===== config.mk =====
export PLATFORM = ihp-sg13g2
export DESIGN_NAME = cu_fsm_mc_flat
export DESIGN_NICKNAME = d
export VERILOG_FILES = /design/src/rtl/cu_fsm_mc_if.sv /design/src/rtl/cu_fsm_mc.sv /design/src/flat_wrapper.sv
export SDC_FILE = /design/constraint.sdc
export NUM_CORES = 1
export LEC_CHECK = 0
export BUFFER_PORTS_ARGS = -buffer_cell sg13g2_buf_2
export CAP_MARGIN = 20
export CELL_PAD_IN_SITES_DETAIL_PLACEMENT = 2
export CELL_PAD_IN_SITES_GLOBAL_PLACEMENT = 2
export CORE_AREA = 30 30 93 96
export CTS_BUF_LIST = sg13g2_buf_2 sg13g2_buf_4 sg13g2_buf_8
export CTS_CLUSTER_DIAMETER = 100
export DETAILED_ROUTE_END_ITERATION = 12
export DIE_AREA = 0 0 123 126
export GPL_ROUTABILITY_DRIVEN = 0
export GPL_TIMING_DRIVEN = 0
export PLACE_DENSITY_LB_ADDON = 0.1
export SLEW_MARGIN = 20
export SYNTH_ARGS = -nofsm -noshare
export SYNTH_HDL_FRONTEND = slang
export SYNTH_SLANG_ARGS = --single-unit

===== constraint.sdc =====
create_clock -name CLK -period 1.3 [get_ports CLK]
set_input_delay 0.39 -clock CLK [delete_from_list [all_inputs] [get_ports CLK]]
set_output_delay 0.39 -clock CLK [all_outputs]
set_load 0.02 [all_outputs]

===== src/rtl/cu_fsm_mc_if.sv =====
// Control-unit bus for the OTTER multicycle controller.
// Groups the instruction decode inputs, interrupt/memory handshake inputs
// and all control strobes. The controller takes the master view; the
// datapath (or a testbench standing in for it) takes the slave view.
interface cu_fsm_mc_if;
  logic [6:0] IR_OPCODE;
  logic [2:0] IR_FUNCT3;
  logic       INTR;
  logic       MIE;
  logic       MEM_READY;
  logic       PC_WRITE;
  logic       REG_WRITE;
  logic       MEM_WE2;
  logic       MEM_RDEN1;
  logic       MEM_RDEN2;
  logic       CSR_WE;
  logic       INT_TAKEN;
  logic       MRET_EXEC;
  logic       ILLEGAL_OP;
  logic       MEM_FAULT;
  logic       rst;
  logic [2:0] STATE;

  modport master (
    input  IR_OPCODE, IR_FUNCT3, INTR, MIE, MEM_READY,
    output PC_WRITE, REG_WRITE, MEM_WE2, MEM_RDEN1, MEM_RDEN2, CSR_WE,
           INT_TAKEN, MRET_EXEC, ILLEGAL_OP, MEM_FAULT, rst, STATE
  );

  modport slave (
    output IR_OPCODE, IR_FUNCT3, INTR, MIE, MEM_READY,
    input  PC_WRITE, REG_WRITE, MEM_WE2, MEM_RDEN1, MEM_RDEN2, CSR_WE,
           INT_TAKEN, MRET_EXEC, ILLEGAL_OP, MEM_FAULT, rst, STATE
  );
endinterface


===== src/rtl/cu_fsm_mc.sv =====
// Multicycle control-unit FSM for the OTTER RV32I core.
// INIT -> FETCH -> EXEC [-> WRITE_BACK] [-> INTR] -> FETCH, with
// variable-latency memory accesses, a bounded wait timeout that parks the
// machine in a sticky FAULT state, interrupt entry, MRET/CSR decode and
// a skip path for unknown opcodes. Strobes are decoded combinationally
// from the present state and the inputs, so they follow MEM_READY within
// the same cycle.
module cu_fsm_mc #(
  parameter int INTR_EN        = 1,
  parameter int MEM_HANDSHAKE  = 1,
  parameter int TIMEOUT_CYCLES = 15
) (
  input logic         CLK,
  input logic         RST,
  cu_fsm_mc_if.master bus
);

  localparam int CW = (TIMEOUT_CYCLES > 0) ? $clog2(TIMEOUT_CYCLES + 1) : 1;
  localparam logic [CW-1:0] TIMEOUT_VAL = CW'(TIMEOUT_CYCLES);

  localparam logic [6:0] OP_LUI    = 7'b0110111;
  localparam logic [6:0] OP_AUIPC  = 7'b0010111;
  localparam logic [6:0] OP_JAL    = 7'b1101111;
  localparam logic [6:0] OP_JALR   = 7'b1100111;
  localparam logic [6:0] OP_BRANCH = 7'b1100011;
  localparam logic [6:0] OP_LOAD   = 7'b0000011;
  localparam logic [6:0] OP_STORE  = 7'b0100011;
  localparam logic [6:0] OP_IMM    = 7'b0010011;
  localparam logic [6:0] OP_REG    = 7'b0110011;
  localparam logic [6:0] OP_SYSTEM = 7'b1110011;

  typedef enum logic [2:0] {
    S_INIT       = 3'd0,
    S_FETCH      = 3'd1,
    S_EXEC       = 3'd2,
    S_WRITE_BACK = 3'd3,
    S_INTR       = 3'd4,
    S_FAULT      = 3'd5
  } state_t;

  state_t        state;
  state_t        next_state;
  logic [CW-1:0] wait_cnt;
  logic          mem_ready;
  logic          intr_req;
  logic          is_mem_op;
  logic          access_pending;
  logic          timeout_hit;
  logic          instr_done;

  // Without the handshake every access finishes in its first cycle.
  assign mem_ready = (MEM_HANDSHAKE == 0) ? 1'b1 : bus.MEM_READY;
  assign intr_req  = (INTR_EN != 0) && bus.INTR && bus.MIE;
  assign is_mem_op = (bus.IR_OPCODE == OP_LOAD) || (bus.IR_OPCODE == OP_STORE);

  // A memory access is outstanding in FETCH and in EXEC of a load/store.
  assign access_pending = (state == S_FETCH) || ((state == S_EXEC) && is_mem_op);
  assign timeout_hit    = (TIMEOUT_CYCLES > 0) && access_pending && !mem_ready &&
                          (wait_cnt == TIMEOUT_VAL);

  assign bus.STATE = state;

  // Strobe decode and next-state selection from present state and inputs.
  always_comb begin
    bus.PC_WRITE   = 1'b0;
    bus.REG_WRITE  = 1'b0;
    bus.MEM_WE2    = 1'b0;
    bus.MEM_RDEN1  = 1'b0;
    bus.MEM_RDEN2  = 1'b0;
    bus.CSR_WE     = 1'b0;
    bus.INT_TAKEN  = 1'b0;
    bus.MRET_EXEC  = 1'b0;
    bus.ILLEGAL_OP = 1'b0;
    bus.MEM_FAULT  = 1'b0;
    bus.rst        = 1'b0;
    instr_done     = 1'b0;
    next_state     = state;

    case (state)
      S_INIT: begin
        bus.rst    = 1'b1;
        next_state = S_FETCH;
      end

      S_FETCH: begin
        bus.MEM_RDEN1 = 1'b1;
        if (timeout_hit) begin
          next_state = S_FAULT;
        end else if (mem_ready) begin
          next_state = S_EXEC;
        end
      end

      S_EXEC: begin
        case (bus.IR_OPCODE)
          OP_LUI, OP_AUIPC, OP_JAL, OP_JALR, OP_IMM, OP_REG: begin
            bus.PC_WRITE  = 1'b1;
            bus.REG_WRITE = 1'b1;
            instr_done    = 1'b1;
          end
          OP_BRANCH: begin
            bus.PC_WRITE = 1'b1;
            instr_done   = 1'b1;
          end
          OP_SYSTEM: begin
            bus.PC_WRITE = 1'b1;
            instr_done   = 1'b1;
            if (bus.IR_FUNCT3 == 3'b000) begin
              bus.MRET_EXEC = 1'b1;
            end else begin
              bus.CSR_WE    = 1'b1;
              bus.REG_WRITE = 1'b1;
            end
          end
          OP_STORE: begin
            bus.MEM_WE2 = 1'b1;
            if (mem_ready) begin
              bus.PC_WRITE = 1'b1;
              instr_done   = 1'b1;
            end else if (timeout_hit) begin
              next_state = S_FAULT;
            end
          end
          OP_LOAD: begin
            bus.MEM_RDEN2 = 1'b1;
            if (mem_ready) begin
              next_state = S_WRITE_BACK;
            end else if (timeout_hit) begin
              next_state = S_FAULT;
            end
          end
          default: begin
            bus.ILLEGAL_OP = 1'b1;
            bus.PC_WRITE   = 1'b1;
            instr_done     = 1'b1;
          end
        endcase
      end

      S_WRITE_BACK: begin
        bus.PC_WRITE  = 1'b1;
        bus.REG_WRITE = 1'b1;
        instr_done    = 1'b1;
      end

      S_INTR: begin
        bus.INT_TAKEN = 1'b1;
        bus.PC_WRITE  = 1'b1;
        next_state    = S_FETCH;
      end

      S_FAULT: begin
        bus.MEM_FAULT = 1'b1;
        next_state    = S_FAULT;
      end

      default: begin
        next_state = S_INIT;
      end
    endcase

    // Interrupts are only taken at an instruction boundary.
    if (instr_done) begin
      next_state = intr_req ? S_INTR : S_FETCH;
    end
  end

  // State register plus the per-access wait counter.
  always_ff @(posedge CLK or posedge RST) begin
    if (RST) begin
      state    <= S_INIT;
      wait_cnt <= '0;
    end else begin
      state <= next_state;
      if ((next_state != state) || mem_ready || !access_pending) begin
        wait_cnt <= '0;
      end else if (wait_cnt != '1) begin
        wait_cnt <= wait_cnt + 1'b1;
      end
    end
  end

endmodule

===== src/flat_wrapper.sv =====
// flat-port wrapper written by rule: the top's interface ports become plain ports
module cu_fsm_mc_flat 
#(
  parameter int INTR_EN        = 1,
  parameter int MEM_HANDSHAKE  = 1,
  parameter int TIMEOUT_CYCLES = 15
)
  (CLK, RST, bus_IR_OPCODE, bus_IR_FUNCT3, bus_INTR, bus_MIE, bus_MEM_READY, bus_PC_WRITE, bus_REG_WRITE, bus_MEM_WE2, bus_MEM_RDEN1, bus_MEM_RDEN2, bus_CSR_WE, bus_INT_TAKEN, bus_MRET_EXEC, bus_ILLEGAL_OP, bus_MEM_FAULT, bus_rst, bus_STATE);
  cu_fsm_mc_if bus_i ();
  input logic CLK;
  input logic RST;
  input wire logic [$bits(bus_i.IR_OPCODE)-1:0] bus_IR_OPCODE;
  input wire logic [$bits(bus_i.IR_FUNCT3)-1:0] bus_IR_FUNCT3;
  input wire logic [$bits(bus_i.INTR)-1:0] bus_INTR;
  input wire logic [$bits(bus_i.MIE)-1:0] bus_MIE;
  input wire logic [$bits(bus_i.MEM_READY)-1:0] bus_MEM_READY;
  output wire logic [$bits(bus_i.PC_WRITE)-1:0] bus_PC_WRITE;
  output wire logic [$bits(bus_i.REG_WRITE)-1:0] bus_REG_WRITE;
  output wire logic [$bits(bus_i.MEM_WE2)-1:0] bus_MEM_WE2;
  output wire logic [$bits(bus_i.MEM_RDEN1)-1:0] bus_MEM_RDEN1;
  output wire logic [$bits(bus_i.MEM_RDEN2)-1:0] bus_MEM_RDEN2;
  output wire logic [$bits(bus_i.CSR_WE)-1:0] bus_CSR_WE;
  output wire logic [$bits(bus_i.INT_TAKEN)-1:0] bus_INT_TAKEN;
  output wire logic [$bits(bus_i.MRET_EXEC)-1:0] bus_MRET_EXEC;
  output wire logic [$bits(bus_i.ILLEGAL_OP)-1:0] bus_ILLEGAL_OP;
  output wire logic [$bits(bus_i.MEM_FAULT)-1:0] bus_MEM_FAULT;
  output wire logic [$bits(bus_i.rst)-1:0] bus_rst;
  output wire logic [$bits(bus_i.STATE)-1:0] bus_STATE;
  assign bus_i.IR_OPCODE = bus_IR_OPCODE;
  assign bus_i.IR_FUNCT3 = bus_IR_FUNCT3;
  assign bus_i.INTR = bus_INTR;
  assign bus_i.MIE = bus_MIE;
  assign bus_i.MEM_READY = bus_MEM_READY;
  assign bus_PC_WRITE = bus_i.PC_WRITE;
  assign bus_REG_WRITE = bus_i.REG_WRITE;
  assign bus_MEM_WE2 = bus_i.MEM_WE2;
  assign bus_MEM_RDEN1 = bus_i.MEM_RDEN1;
  assign bus_MEM_RDEN2 = bus_i.MEM_RDEN2;
  assign bus_CSR_WE = bus_i.CSR_WE;
  assign bus_INT_TAKEN = bus_i.INT_TAKEN;
  assign bus_MRET_EXEC = bus_i.MRET_EXEC;
  assign bus_ILLEGAL_OP = bus_i.ILLEGAL_OP;
  assign bus_MEM_FAULT = bus_i.MEM_FAULT;
  assign bus_rst = bus_i.rst;
  assign bus_STATE = bus_i.STATE;
  cu_fsm_mc #(.INTR_EN(INTR_EN), .MEM_HANDSHAKE(MEM_HANDSHAKE), .TIMEOUT_CYCLES(TIMEOUT_CYCLES)) u_core (.CLK(CLK), .RST(RST), .bus(bus_i));
endmodule

Word level (Yosys, flattened, before mapping)
Index checks and enable logic that the tools add are counted.
{"block": "totals", "in_bits": 15, "register_bits": 7}
{"block": "op_classes", "eq_ne": 18, "reduce_logical": 17, "n_mux": 33, "add_sub_neg": 1}
{"operator": "$eq 7x7->1 const B", "n": 4}
{"operator": "$eq 7x6->1 const B", "n": 3}
{"operator": "$mux 3", "n": 7}
{"operator": "$mux 1", "n": 17}
{"operator": "$pmux 3 s5", "n": 1}
{"operator": "$eq 7x5->1 const B", "n": 2}
{"operator": "$pmux 1 s2", "n": 5}
{"operator": "$reduce_or 10->1", "n": 1}
{"operator": "$mux 4", "n": 2}
{"operator": "$eq 7x2->1 const B", "n": 1}
{"operator": "$eq 3x2->1 const B", "n": 2}
{"operator": "$eq 3x3->1 const B", "n": 2}
{"operator": "$logic_not 3->1", "n": 2}
{"operator": "$pmux 3 s2", "n": 1}
{"operator": "$reduce_or 6->1", "n": 1}
{"operator": "$add 4x1->4 const B", "n": 1}
{"operator": "$eq 4x4->1 const B", "n": 1}
{"operator": "$logic_and 1x1->1", "n": 4}
{"operator": "$logic_or 1x1->1", "n": 4}
{"operator": "$ne 4x4->1 const B", "n": 1}
{"operator": "$reduce_or 2->1", "n": 2}
{"operator": "$eq 3x1->1 const B", "n": 1}
{"operator": "$ne 3x3->1", "n": 1}
{"operator": "$logic_not 1->1", "n": 2}
{"operator": "$reduce_bool 2->1", "n": 1}

Longest topological paths before layout
Gate-level depths: netlist of the first run.
{"block": "logic_depth", "depth_word": 15, "mapped_depth": 4, "depth_no_buf": 4}

Least setup slack after synthesis of the first run
OpenSTA, ideal clock, no wires.
{"block": "synth_path", "path_kind": "input to output", "start": "input port bus_IR_OPCODE[1]", "end": "output port bus_REG_WRITE", "required_ps": 910, "t_arrival_ps": 1045, "path_stages": 4, "path_buffers": 0, "path_slack_ps": -135, "path_cell_list": "and2_1 > nand3_1 > nor4_2 > a21o_1"}
{"block": "synth_via", "elab_chain_len": 4, "word_cells_on_any_way": 10, "cone_classes": "eq/ne (7); mux (2); reduce/logical (1)"}
{"item": "from (decl)", "line_no": "flat_wrapper.sv:12", "rtl": "input wire logic [$bits(bus_i.IR_OPCODE)-1:0] bus_IR_OPCODE;"}
{"item": "$eq 7x6->1 (tied with other cells)", "line_no": "cu_fsm_mc.sv:95", "rtl": "case (bus.IR_OPCODE)"}
{"item": "$reduce_or 6->1"}
{"item": "$pmux 1 s2 (*)", "line_no": "cu_fsm_mc.sv:95"}
{"item": "$pmux 1 s2 (*)", "line_no": "cu_fsm_mc.sv:79", "rtl": "case (state)"}
{"item": "to (decl)", "line_no": "flat_wrapper.sv:18", "rtl": "output wire logic [$bits(bus_i.REG_WRITE)-1:0] bus_REG_WRITE;"}
Mark *: on every way between the ends. The rest lies on a longest branch, timed or not.

Worst setup path in the final report of the first run
{"block": "layout_path", "start": "input port bus_IR_OPCODE[5]", "end": "output port bus_MRET_EXEC"}
{"block": "layout_via", "elab_chain_len": 3}
{"item": "$eq 7x7->1", "line_no": "cu_fsm_mc.sv:95"}
{"item": "$mux 1", "line_no": "cu_fsm_mc.sv:95"}
{"item": "$mux 1", "line_no": "cu_fsm_mc.sv:79"}
{"item": "to (decl)", "line_no": "flat_wrapper.sv:24", "rtl": "output wire logic [$bits(bus_i.MRET_EXEC)-1:0] bus_MRET_EXEC;"}
Every way passes these cells.

==> summary.txt, run 1 <==
Routed Metal3 length: 1290 um
Cell variety after synth: 21
Setup violators final: 7
Antenna diodes: 0
CTS tree: done
Largest net degree at the start of global routing: 8
Seq/Total Area, Yosys: 36.3%
Total number of vias: 599
Post-DP HPWL: 2540 um
Failing checks: negative setup slack
CP bufs+invs: 3
Initial Utilization: 23.5%
Fraction of layout cells with a size suffix above 1: 40.4%
Worst Hold Class: reg2reg
Post-route ant nets: 0
Hold_buf cts: 0
Vias in the first global route: 670
Most used cell along the critical path: and2_1
Clock skew: 2.44 ps
Pwr Density: 632 mW/mm2
Wire length per cell: 28.1 um
Vias per std cell: 5.25
Synthesis-stage register bit count: 7
Worst Tran Pin Value: 197 ps
Gr ovfl total: 0
Multi-input gate area: 595 um2
Remaining DRCs: 0
Syn Area/Cell: 13.5 um2
RSZ-0062 raised after global routing: true
F_max: 0.666 GHz
Max FO, Critical Path: 3
R2R cell count: 5
Status: finished with violations
Critical path cell sequence: buf_16, and2_1, nand3_1, buf_1, nor3_2, and2_1, buf_8
Max-fanout violation count: 0
Hold path depth: 1
Worst path depth: 7
Critical path class: in2out
Reg2Reg Setup Slack: 350 ps
Worst EP required: 910 ps
Initial DRC Count: 23
Reg area: 347 um2
TritonCTS Buffers: 3
Crit-path max cell delay: 190 ps
Mapped Area: 943 um2
Placeable Area: 0.00401 mm2
Total leakage power: 161 nW
Mapped Nets: 85
Io pins: 29
# rows: 17
Clock-pin slew on the worst setup and hold paths: 40 ps
WL Metal4: 7 um
Fin. Hold Viols: 0
Initial antenna violation count: 0
Die Wd: 123 um
Final #Nets: 130
Syn-to-layout area delta: 60.0%
# port buffers: 28
DR pass1 iterations: 3
Critical path capture point type: primary output
Overall Power: 0.953 mW
Clock tree buffer depth: 2
Max_slew headroom: 92.1%
Tmin final: 1500 ps
Global-route wire length before repair: 4690 um
Clock latency on the worst-skew pair: 150 ps
Crit path DAT: 1110 ps
Setup ws final: -201 ps
Tap Cells: 0
Family with the most delay on the worst path: simple AND/OR/NAND/NOR gates
# H-tree levels: 1
YS warnings: 1
Peak VDD IR: 5.08 mV
Root Buffer: buf_2
Slew Limit Fails: 0
Die Y: 126 um
Final core area utilization: 37.6%
Final period util: 115%
Cells after Synth: 70
Total GRT Usage: 2.80%
Worst slack, placed: -203 ps
Setup crit start kind: input pin
CTS Sinks: 7
Max-cap violations: 0
Filler cell count: 295
Die area: 0.0155 mm2
Slowest cell on the critical path: nand3_1
Drt total wl: 3210 um
Metal2 wire length: 1910 um
kinds of logic (layout without fill, tap and decap cells):
group	Yosys count	in the layout	synth area share, %
flip-flops	7	7	36.3
buffers and inverters	6	50	3.46
AO/OA/AOI/OAI	9	9	9.80
XOR/XNOR	3	3	4.62
AND/OR/NAND/NOR	45	45	45.8
repair_timing:
item / in CTS / in global routing
resized for setup: 13 / 7
setup buffers: 10 / 2
pin swaps: 11 / 7
setup endpoints to repair: 7 / 8
path summary, 6_finish.rpt:
| path | to | start |
|---|---|---|
| worst max-delay path | bus_MRET_EXEC | bus_IR_OPCODE[5] |
| worst min-delay path | u_core.wait_cnt[0] | u_core.wait_cnt[0] |
| worst max register to register | u_core.wait_cnt[1] | u_core.bus.STATE[2] |
| worst min register to register | u_core.wait_cnt[0] | u_core.wait_cnt[0] |
| max in group asynchronous | u_core.bus.STATE[2] | RST |
| min in group asynchronous | u_core.wait_cnt[2] | RST |
cells in the final DEF (no fill, tap or decap):
| cell type | netlist | final |
|---|---|---|
| and3_2 | 0 | 1 |
| nand2_1 | 4 | 4 |
| nor4_2 | 1 | 1 |
| nand3_1 | 6 | 6 |
| a21o_1 | 2 | 2 |
| buf_1 | 0 | 11 |
| xnor2_1 | 1 | 1 |
| nor3_2 | 0 | 2 |
| buf_16 | 0 | 2 |
| dfrbpq_1 | 7 | 5 |
| buf_2 | 0 | 24 |
| and2_2 | 0 | 2 |
| nor2b_2 | 1 | 2 |
| nor2_2 | 2 | 2 |
| nand2_2 | 1 | 1 |
| xor2_1 | 2 | 2 |
| and2_1 | 6 | 4 |
| o21ai_1 | 4 | 4 |
| buf_8 | 0 | 6 |
| a21oi_2 | 0 | 1 |
| nand4_1 | 4 | 4 |
| inv_1 | 6 | 7 |
| and3_1 | 3 | 2 |
| dfrbpq_2 | 0 | 2 |
| and4_1 | 1 | 1 |
| nor3_1 | 5 | 3 |
| a22oi_1 | 2 | 2 |
| nor2b_1 | 3 | 2 |
| nor2_1 | 8 | 8 |
metal layers:
| layer | global-route usage (%) | vias up | share of wire (%) |
|---|---|---|---|
| Metal4 | 0 | 0 | 0.22 |
| Metal3 | 4.12 | 2 | 40 |
| Metal1 | - | 339 | - |
| Metal5 | 0 | - | 0 |
| Metal2 | 7.53 | 258 | 59 |
Yosys cell counts:
library cell,number,area [um2]
a21o_1,2,25.4
a21oi_1,1,9.07
a22oi_1,2,21.7
and2_1,6,54.4
and3_1,3,38.1
and4_1,1,14.5
dfrbpq_1,7,343
inv_1,6,32.7
nand2_1,4,29.0
nand2_2,1,10.9
nand3_1,6,54.4
nand4_1,4,43.5
nor2_1,8,58.1
nor2_2,2,21.8
nor2b_1,3,27.2
nor2b_2,1,12.7
nor3_1,5,45.4
nor4_2,1,21.8
o21ai_1,4,36.3
xnor2_1,1,14.5
xor2_1,2,29.0
through the flow:
step                      std cells  instance area, um2  hold WS (ps)  setup TNS [ps]
after floorplan                  70                 943           283            -135
after global placement           98                1200           315            -777
after detailed placement         98                1200           316            -793
after CTS                       112                1430           328            -707
final                           114                1510           322            -820
after global routing            114                1510           349           -1190
sequential cells by signal, summed over array words and instances (netlist names):
name              cells
u_core.wait_cnt       4
u_core.bus.STATE      3
power by group:
group	total (mW)	switching, mW	internal [mW]
clock	0.0983	0.0504	0.0478
combinational	0.434	0.232	0.202
sequential	0.421	0.0488	0.372
total	0.953	0.331	0.622
area by class of cell:
cell class	count	share of cell area, %
Inverter	6	2.16
Sequential cell	7	23.0
Timing Repair Buffer	40	33.3
Clock inverter	1	0.361
Multi-Input combinational cell	57	39.4
Clock buffer	3	1.80
No activity file was read; power rests on OpenSTA's default activity.
==> run 2: changes to the inputs <==
ABC_AREA = 1   (was unset)
==> summary.txt, run 2 <==
Worst slack, placed: -262 ps
Setup crit start kind: input pin
DR pass1 iterations: 3
Worst EP required: 910 ps
Synth top area cells: dfrbpq_1, nand2_1, nor2_1, inv_1, a21oi_1
Sw frac: 37.4%
Int Pwr: 0.632 mW
Largest Register: u_core.wait_cnt
Yosys top cell by area: dfrbpq_1
CTS tree: done
Crit path DAT: 1090 ps
Largest net degree at the start of global routing: 9
CTS Sinks: 7
Slew Limit Fails: 0
Gr ovfl total: 0
Clock latency on the worst-skew pair: 150 ps
Filler cell count: 308
Design Area, Final: 0.00158 mm2
Worst Tran Pin Value: 243 ps
Max-cap violations: 0
RSZ-0062 raised after global routing: true
Fraction of layout cells with a size suffix above 1: 39.1%
Antenna diodes: 0
Area after DPL: 0.00127 mm2
Peak VDD IR: 2.53 mV
Syn-to-layout area delta: 61.1%
Setup violators final: 14
Clock-pin slew on the worst setup and hold paths: 40 ps
Max_slew headroom: 90.3%
Post-DP HPWL: 2710 um
Status: finished with violations
Critical path capture point type: primary output
Root Buffer: buf_2
Worst Hold Class: reg2reg
# rows: 17
Die Y: 126 um
Mapped Area: 983 um2
Post-route ant nets: 0
Slowest cell on the critical path: nand3b_1
Fin. Hold Viols: 0
Placed Cells: 114
Cell variety after synth: 18
F_max: 0.674 GHz
Global-route wire length before repair: 5210 um
Hold_sp: u_core.wait_cnt[0]
Total GRT Usage: 3.02%
# H-tree levels: 1
TritonCTS Buffers: 3
Failing checks: negative setup slack
Most common cell after layout, fill and taps aside: buf_2
Most frequent cells in the layout: buf_2, buf_1, nor2_1, nand2_1, inv_1
Largest register FFs: 4
Most used cell along the critical path: buf_2
Initial DRC Count: 23
Die Wd: 123 um
Top-count cell post-synth: nand2_1
Clock skew: 1.20 ps
Critical Path Source: bus_IR_OPCODE[0]
Critical path class: in2out
Clock tree buffer depth: 2
Gate power share: 50.9%
# port buffers: 28
Die area: 0.0155 mm2
Final #Nets: 154
Final period util: 114%
Pwr Density: 638 mW/mm2
Clock power frac: 9.1%
Cells after Synth: 85
Flop pwr share: 40.0%
Initial antenna violation count: 0
Initial Utilization: 24.5%
Vias in the first global route: 767
Total leakage power: 154 nW
Setup ws final: -183 ps
Total number of vias: 674
Post-synth top area share: 34.9%
Tap Cells: 0
Most used DFF post-synth: dfrbpq_1
Vias per std cell: 4.88
Wire length per cell: 24.7 um
Reg-to-Reg Start: u_core.bus.STATE[0]
Drt total wl: 3410 um
Syn Area/Cell: 11.6 um2
Max FO, Critical Path: 3
Post-synth top cells: nand2_1, nor2_1, inv_1
Setup_tns: -1300 ps
Mapped Nets: 100
Max-fanout violation count: 0
Non-Filler Instances: 138
Synthesis-stage register bit count: 7
Placeable Area: 0.00401 mm2
Remaining DRCs: 0
YS warnings: 1
Hold_buf cts: 0
Critical path cell sequence: buf_2, nand2_2, nor2_2, nand3_1, nand3b_1, o21ai_1, buf_2
Tmin final: 1480 ps
Seq/Total Area, Yosys: 34.9%
Io pins: 29
Switch Pwr: 0.378 mW
Crit-path max cell delay: 180 ps
==> run 2: cell count changes in the layout (fill, tap and decap cells not counted), sizes merged, moves of 3 or more <==
cell / before / now
and3: 3 / 0
and2: 6 / 1
nand4: 4 / 1
buf: 43 / 52
nor2: 10 / 14
nand2: 5 / 16
nand3b: 0 / 4
a21oi: 1 / 7
inv: 7 / 15
==> run 2: cell families after synthesis <==
logic type | count (synthesis) | share of synthesized area (%)
simple gates | 53 | 46.5
buf+inv | 14 | 8.49
compound gates | 11 | 10.1
flops | 7 | 34.9
==> run 2: worst max-delay path, delay by kind of cell <==
| family | cells | cell delay (ps) |
|---|---|---|
| simple gates | 4 | 400 |
| buf+inv | 2 | 180 |
| compound gates | 1 | 130 |
==> run 2: timing repair <==
item / in CTS / in global routing
setup buffers: 17 / 4
endpoints found under the setup margin: 13 / 15
gates cloned: 0 / 0
resized for setup: 14 / 4
pin swaps: 9 / 3
==> run 2: power groups by stage <==
stage / logic (mW) / registers, mW / clock network [mW]
6_report: 0.514 / 0.404 / 0.0922
5_1_grt: 0.583 / 0.410 / 0.100
4_1_cts: 0.517 / 0.404 / 0.0942
3_5_place_dp: 0.440 / 0.408 / 0
3_3_place_gp: 0.407 / 0.426 / 0
2_1_floorplan: 0.231 / 0.431 / 0
==> run 2: path summary, 6_finish.rpt <==
kind                                       to  slack, ps  cells after the start
setup reg to reg           u_core.wait_cnt[0]         90                      9
hold reg to reg            u_core.wait_cnt[0]        270                      1
max in group asynchronous  u_core.wait_cnt[0]        690                      2
hold / removal             u_core.wait_cnt[0]        270                      1
min in group asynchronous  u_core.wait_cnt[3]        590                      2
setup / recovery                bus_REG_WRITE       -180                      7
==> run 2: cell type report <==
class | count | area (um2) | share of cell area (%)
sequential | 7 | 345 | 21.8
inverter | 14 | 111 | 6.99
timing repair buffer | 49 | 490 | 30.9
clock buffer | 3 | 27.2 | 1.72
clock inverter | 1 | 5.44 | 0.344
multi-input combinational | 64 | 606 | 38.3
==> run 2: stage by stage <==
stage               util, %  power [mW]  hold slack, ps
finish                 39.5        1.01             273
detailed placement     31.7       0.848             268
global placement       31.5       0.834             259
global route           39.5        1.09             288
CTS                    38.5        1.01             278
floorplan                 -       0.662             246
==> run 2: layer usage <==
layer	routed length, um	up-vias	track usage [%]
Metal5	0	-	0
Metal4	0	0	0
Metal2	1980	288	7.83
Metal1	-	386	-
Metal3	1430	0	4.66
==> run 3: changes to the inputs <==
--- a/config.mk
+++ b/config.mk
@@ -12,7 +12,6 @@
 export CELL_PAD_IN_SITES_GLOBAL_PLACEMENT = 2
-export CORE_AREA = 30 30 93 96
-export CTS_BUF_LIST = sg13g2_buf_2 sg13g2_buf_4 sg13g2_buf_8
+export CORE_MARGIN = 30
+export CORE_UTILIZATION = 25
 export CTS_CLUSTER_DIAMETER = 100
 export DETAILED_ROUTE_END_ITERATION = 12
-export DIE_AREA = 0 0 123 126
 export GPL_ROUTABILITY_DRIVEN = 0
@@ -20,2 +19,3 @@
 export PLACE_DENSITY_LB_ADDON = 0.1
+export RECOVER_POWER = 50
 export SLEW_MARGIN = 20
==> constraint.sdc (replaced) <==
create_clock -name CLK -period 1.3 [get_ports CLK]
set_input_delay 0.13 -clock CLK [delete_from_list [all_inputs] [get_ports CLK]]
set_output_delay 0.13 -clock CLK [all_outputs]
set_load 0.02 [all_outputs]
==> summary.txt, run 3 (synthesis gave the netlist of run 2 again) <==
Syn-to-layout area delta: 38.2%
Clock-pin slew on the worst setup and hold paths: 40 ps
Gr ovfl total: 0
Placeable Area: 0.00377 mm2
Clock skew: 7.09 ps
Most common cell after layout, fill and taps aside: buf_2
Crit-path max cell delay: 190 ps
Antenna diodes: 0
DR pass1 iterations: 2
Setup violators final: 0
Clock latency on the worst-skew pair: 150 ps
Reg-to-Reg Start: u_core.bus.STATE[0]
Clock tree buffer depth: 2
# rows: 16
Largest Register: u_core.wait_cnt
Die area: 0.0151 mm2
Vias per std cell: 5.13
# port buffers: 28
Slew Limit Fails: 0
Hold_sp: bus_INTR
Overall Power: 0.954 mW
Worst R2R End: u_core.bus.STATE[0]
Peak VDD IR: 3.06 mV
Setup crit start kind: flop
Worst EP required: 1170 ps
Worst Hold Class: in2reg
Hold_buf cts: 0
Max FO, Critical Path: 8
Critical path capture point type: primary output
Total GRT Usage: 2.90%
Worst Hold Endpoint: u_core.bus.STATE[2]
# H-tree levels: 1
Worst path depth: 6
Max-cap violations: 0
Crit path DAT: 1070 ps
Tmin final: 1200 ps
Max_slew headroom: 92.6%
CP bufs+invs: 3
Post-route ant nets: 0
Initial DRC Count: 38
R2R cell count: 9
Initial Utilization: 26.1%
Vias in the first global route: 718
Final #Nets: 142
Largest register FFs: 4
Initial antenna violation count: 0
Fraction of layout cells with a size suffix above 1: 27.8%
Global-route wire length before repair: 4870 um
Largest net degree at the start of global routing: 9
Total leakage power: 150 nW
Status: finished clean
Family with the most delay on the worst path: buffers and inverters
Reg2Reg Setup Slack: 120 ps
Fin. Hold Viols: 0
Io pins: 29
Max-fanout violation count: 0
Most frequent cells in the layout: buf_2, nand2_1, inv_1, nor2_1, buf_1
Total number of vias: 647
Die Y: 123 um
Wire length per cell: 25.3 um
Root Buffer: buf_2
TritonCTS Buffers: 3
Slowest cell on the critical path: dfrbpq_2
Placed Cells: 114
Remaining DRCs: 0
CTS Sinks: 7
Hold path depth: 3
Final period util: 92.0%
Non-Filler Instances: 126
F_max: 0.836 GHz
Drt total wl: 3190 um
Worst Tran Pin Value: 185 ps
Post-DP HPWL: 2650 um
Tap Cells: 0
Critical path cell sequence: buf_8, nor3_2, buf_1, nand3b_1, o21ai_1, buf_2
Critical path class: reg2out
Pwr Density: 702 mW/mm2
CTS tree: done
Die Wd: 123 um
run 3: cell count changes in the layout (fill, tap and decap cells not counted), moves of 2 or more:
cell     before  now
buf_2        30   25
buf_1        17   13
inv_8         2    0
inv_1        10   13
nand2_1      12   15
nor3_2        4    2
a21oi_1       5    7
a21oi_2       2    0
nand2_2       4    1
nor3_1        3    5
run 3: cell type report:
cell class	instances	area [um2]
Fill cell	295	2410
Multi-Input combinational cell	64	564
Sequential cell	7	347
Timing Repair Buffer	37	332
Inverter	14	83.5
Clock buffer	3	27.2
Clock inverter	1	5.44
run 3: through the flow:
step / utilization (%) / worst slack, ps / hold WS (ps) / TNS (ps) / instance area, um2
final: 36.0 / 103 / 249 / 0 / 1360
after global routing: 36.0 / -6.05 / 260 / -6.05 / 1360
after CTS: 34.6 / 6.96 / 245 / 0 / 1310
after detailed placement: 33.0 / -47.2 / 276 / -158 / 1240
after global placement: 32.8 / 35.3 / 259 / 0 / 1240
after floorplan: - / 28.6 / 246 / 0 / 983
run 3: worst register-to-register path, stage by stage (launching register included):
cell,delay (ps)
dfrbpq_2,190
buf_8,90
nor3_2,140
nand3_1,120
buf_4,100
nand2_2,40
nand3_1,150
nand2_1,80
a21oi_1,70
a21oi_1,90
run 3: repair_timing:
item                       in CTS  in global routing
setup buffers                   3                  5
hold endpoints to repair        0                  0
resized for setup               1                  5
pin swaps                       2                  6
setup endpoints to repair       5                 12
run 3: report_power, final:
part           internal (mW)  switching, mW  total, mW
Combinational          0.172          0.275      0.447
Sequential             0.372         0.0368      0.409
Clock                 0.0478         0.0501     0.0981
Total                  0.591          0.362      0.954
run 3: worst max path at each step:
stage | start | endpoint | slack, ps
detailed placement | u_core.bus.STATE[0] | u_core.bus.STATE[0] | -50
global placement | u_core.bus.STATE[0] | u_core.bus.STATE[0] | 40
floorplan | u_core.bus.STATE[0] | u_core.bus.STATE[0] | 30
finish | u_core.bus.STATE[0] | bus_REG_WRITE | 100
CTS | u_core.bus.STATE[0] | u_core.bus.STATE[0] | 7
global route | u_core.bus.STATE[0] | bus_REG_WRITE | -6
run 3: metal layers:
metal,track usage (%),vias to the layer above,routed length (um)
Metal1,-,363,-
Metal2,7.36,284,1880
Metal3,4.57,0,1310
Metal4,0,0,0
Metal5,0,-,0
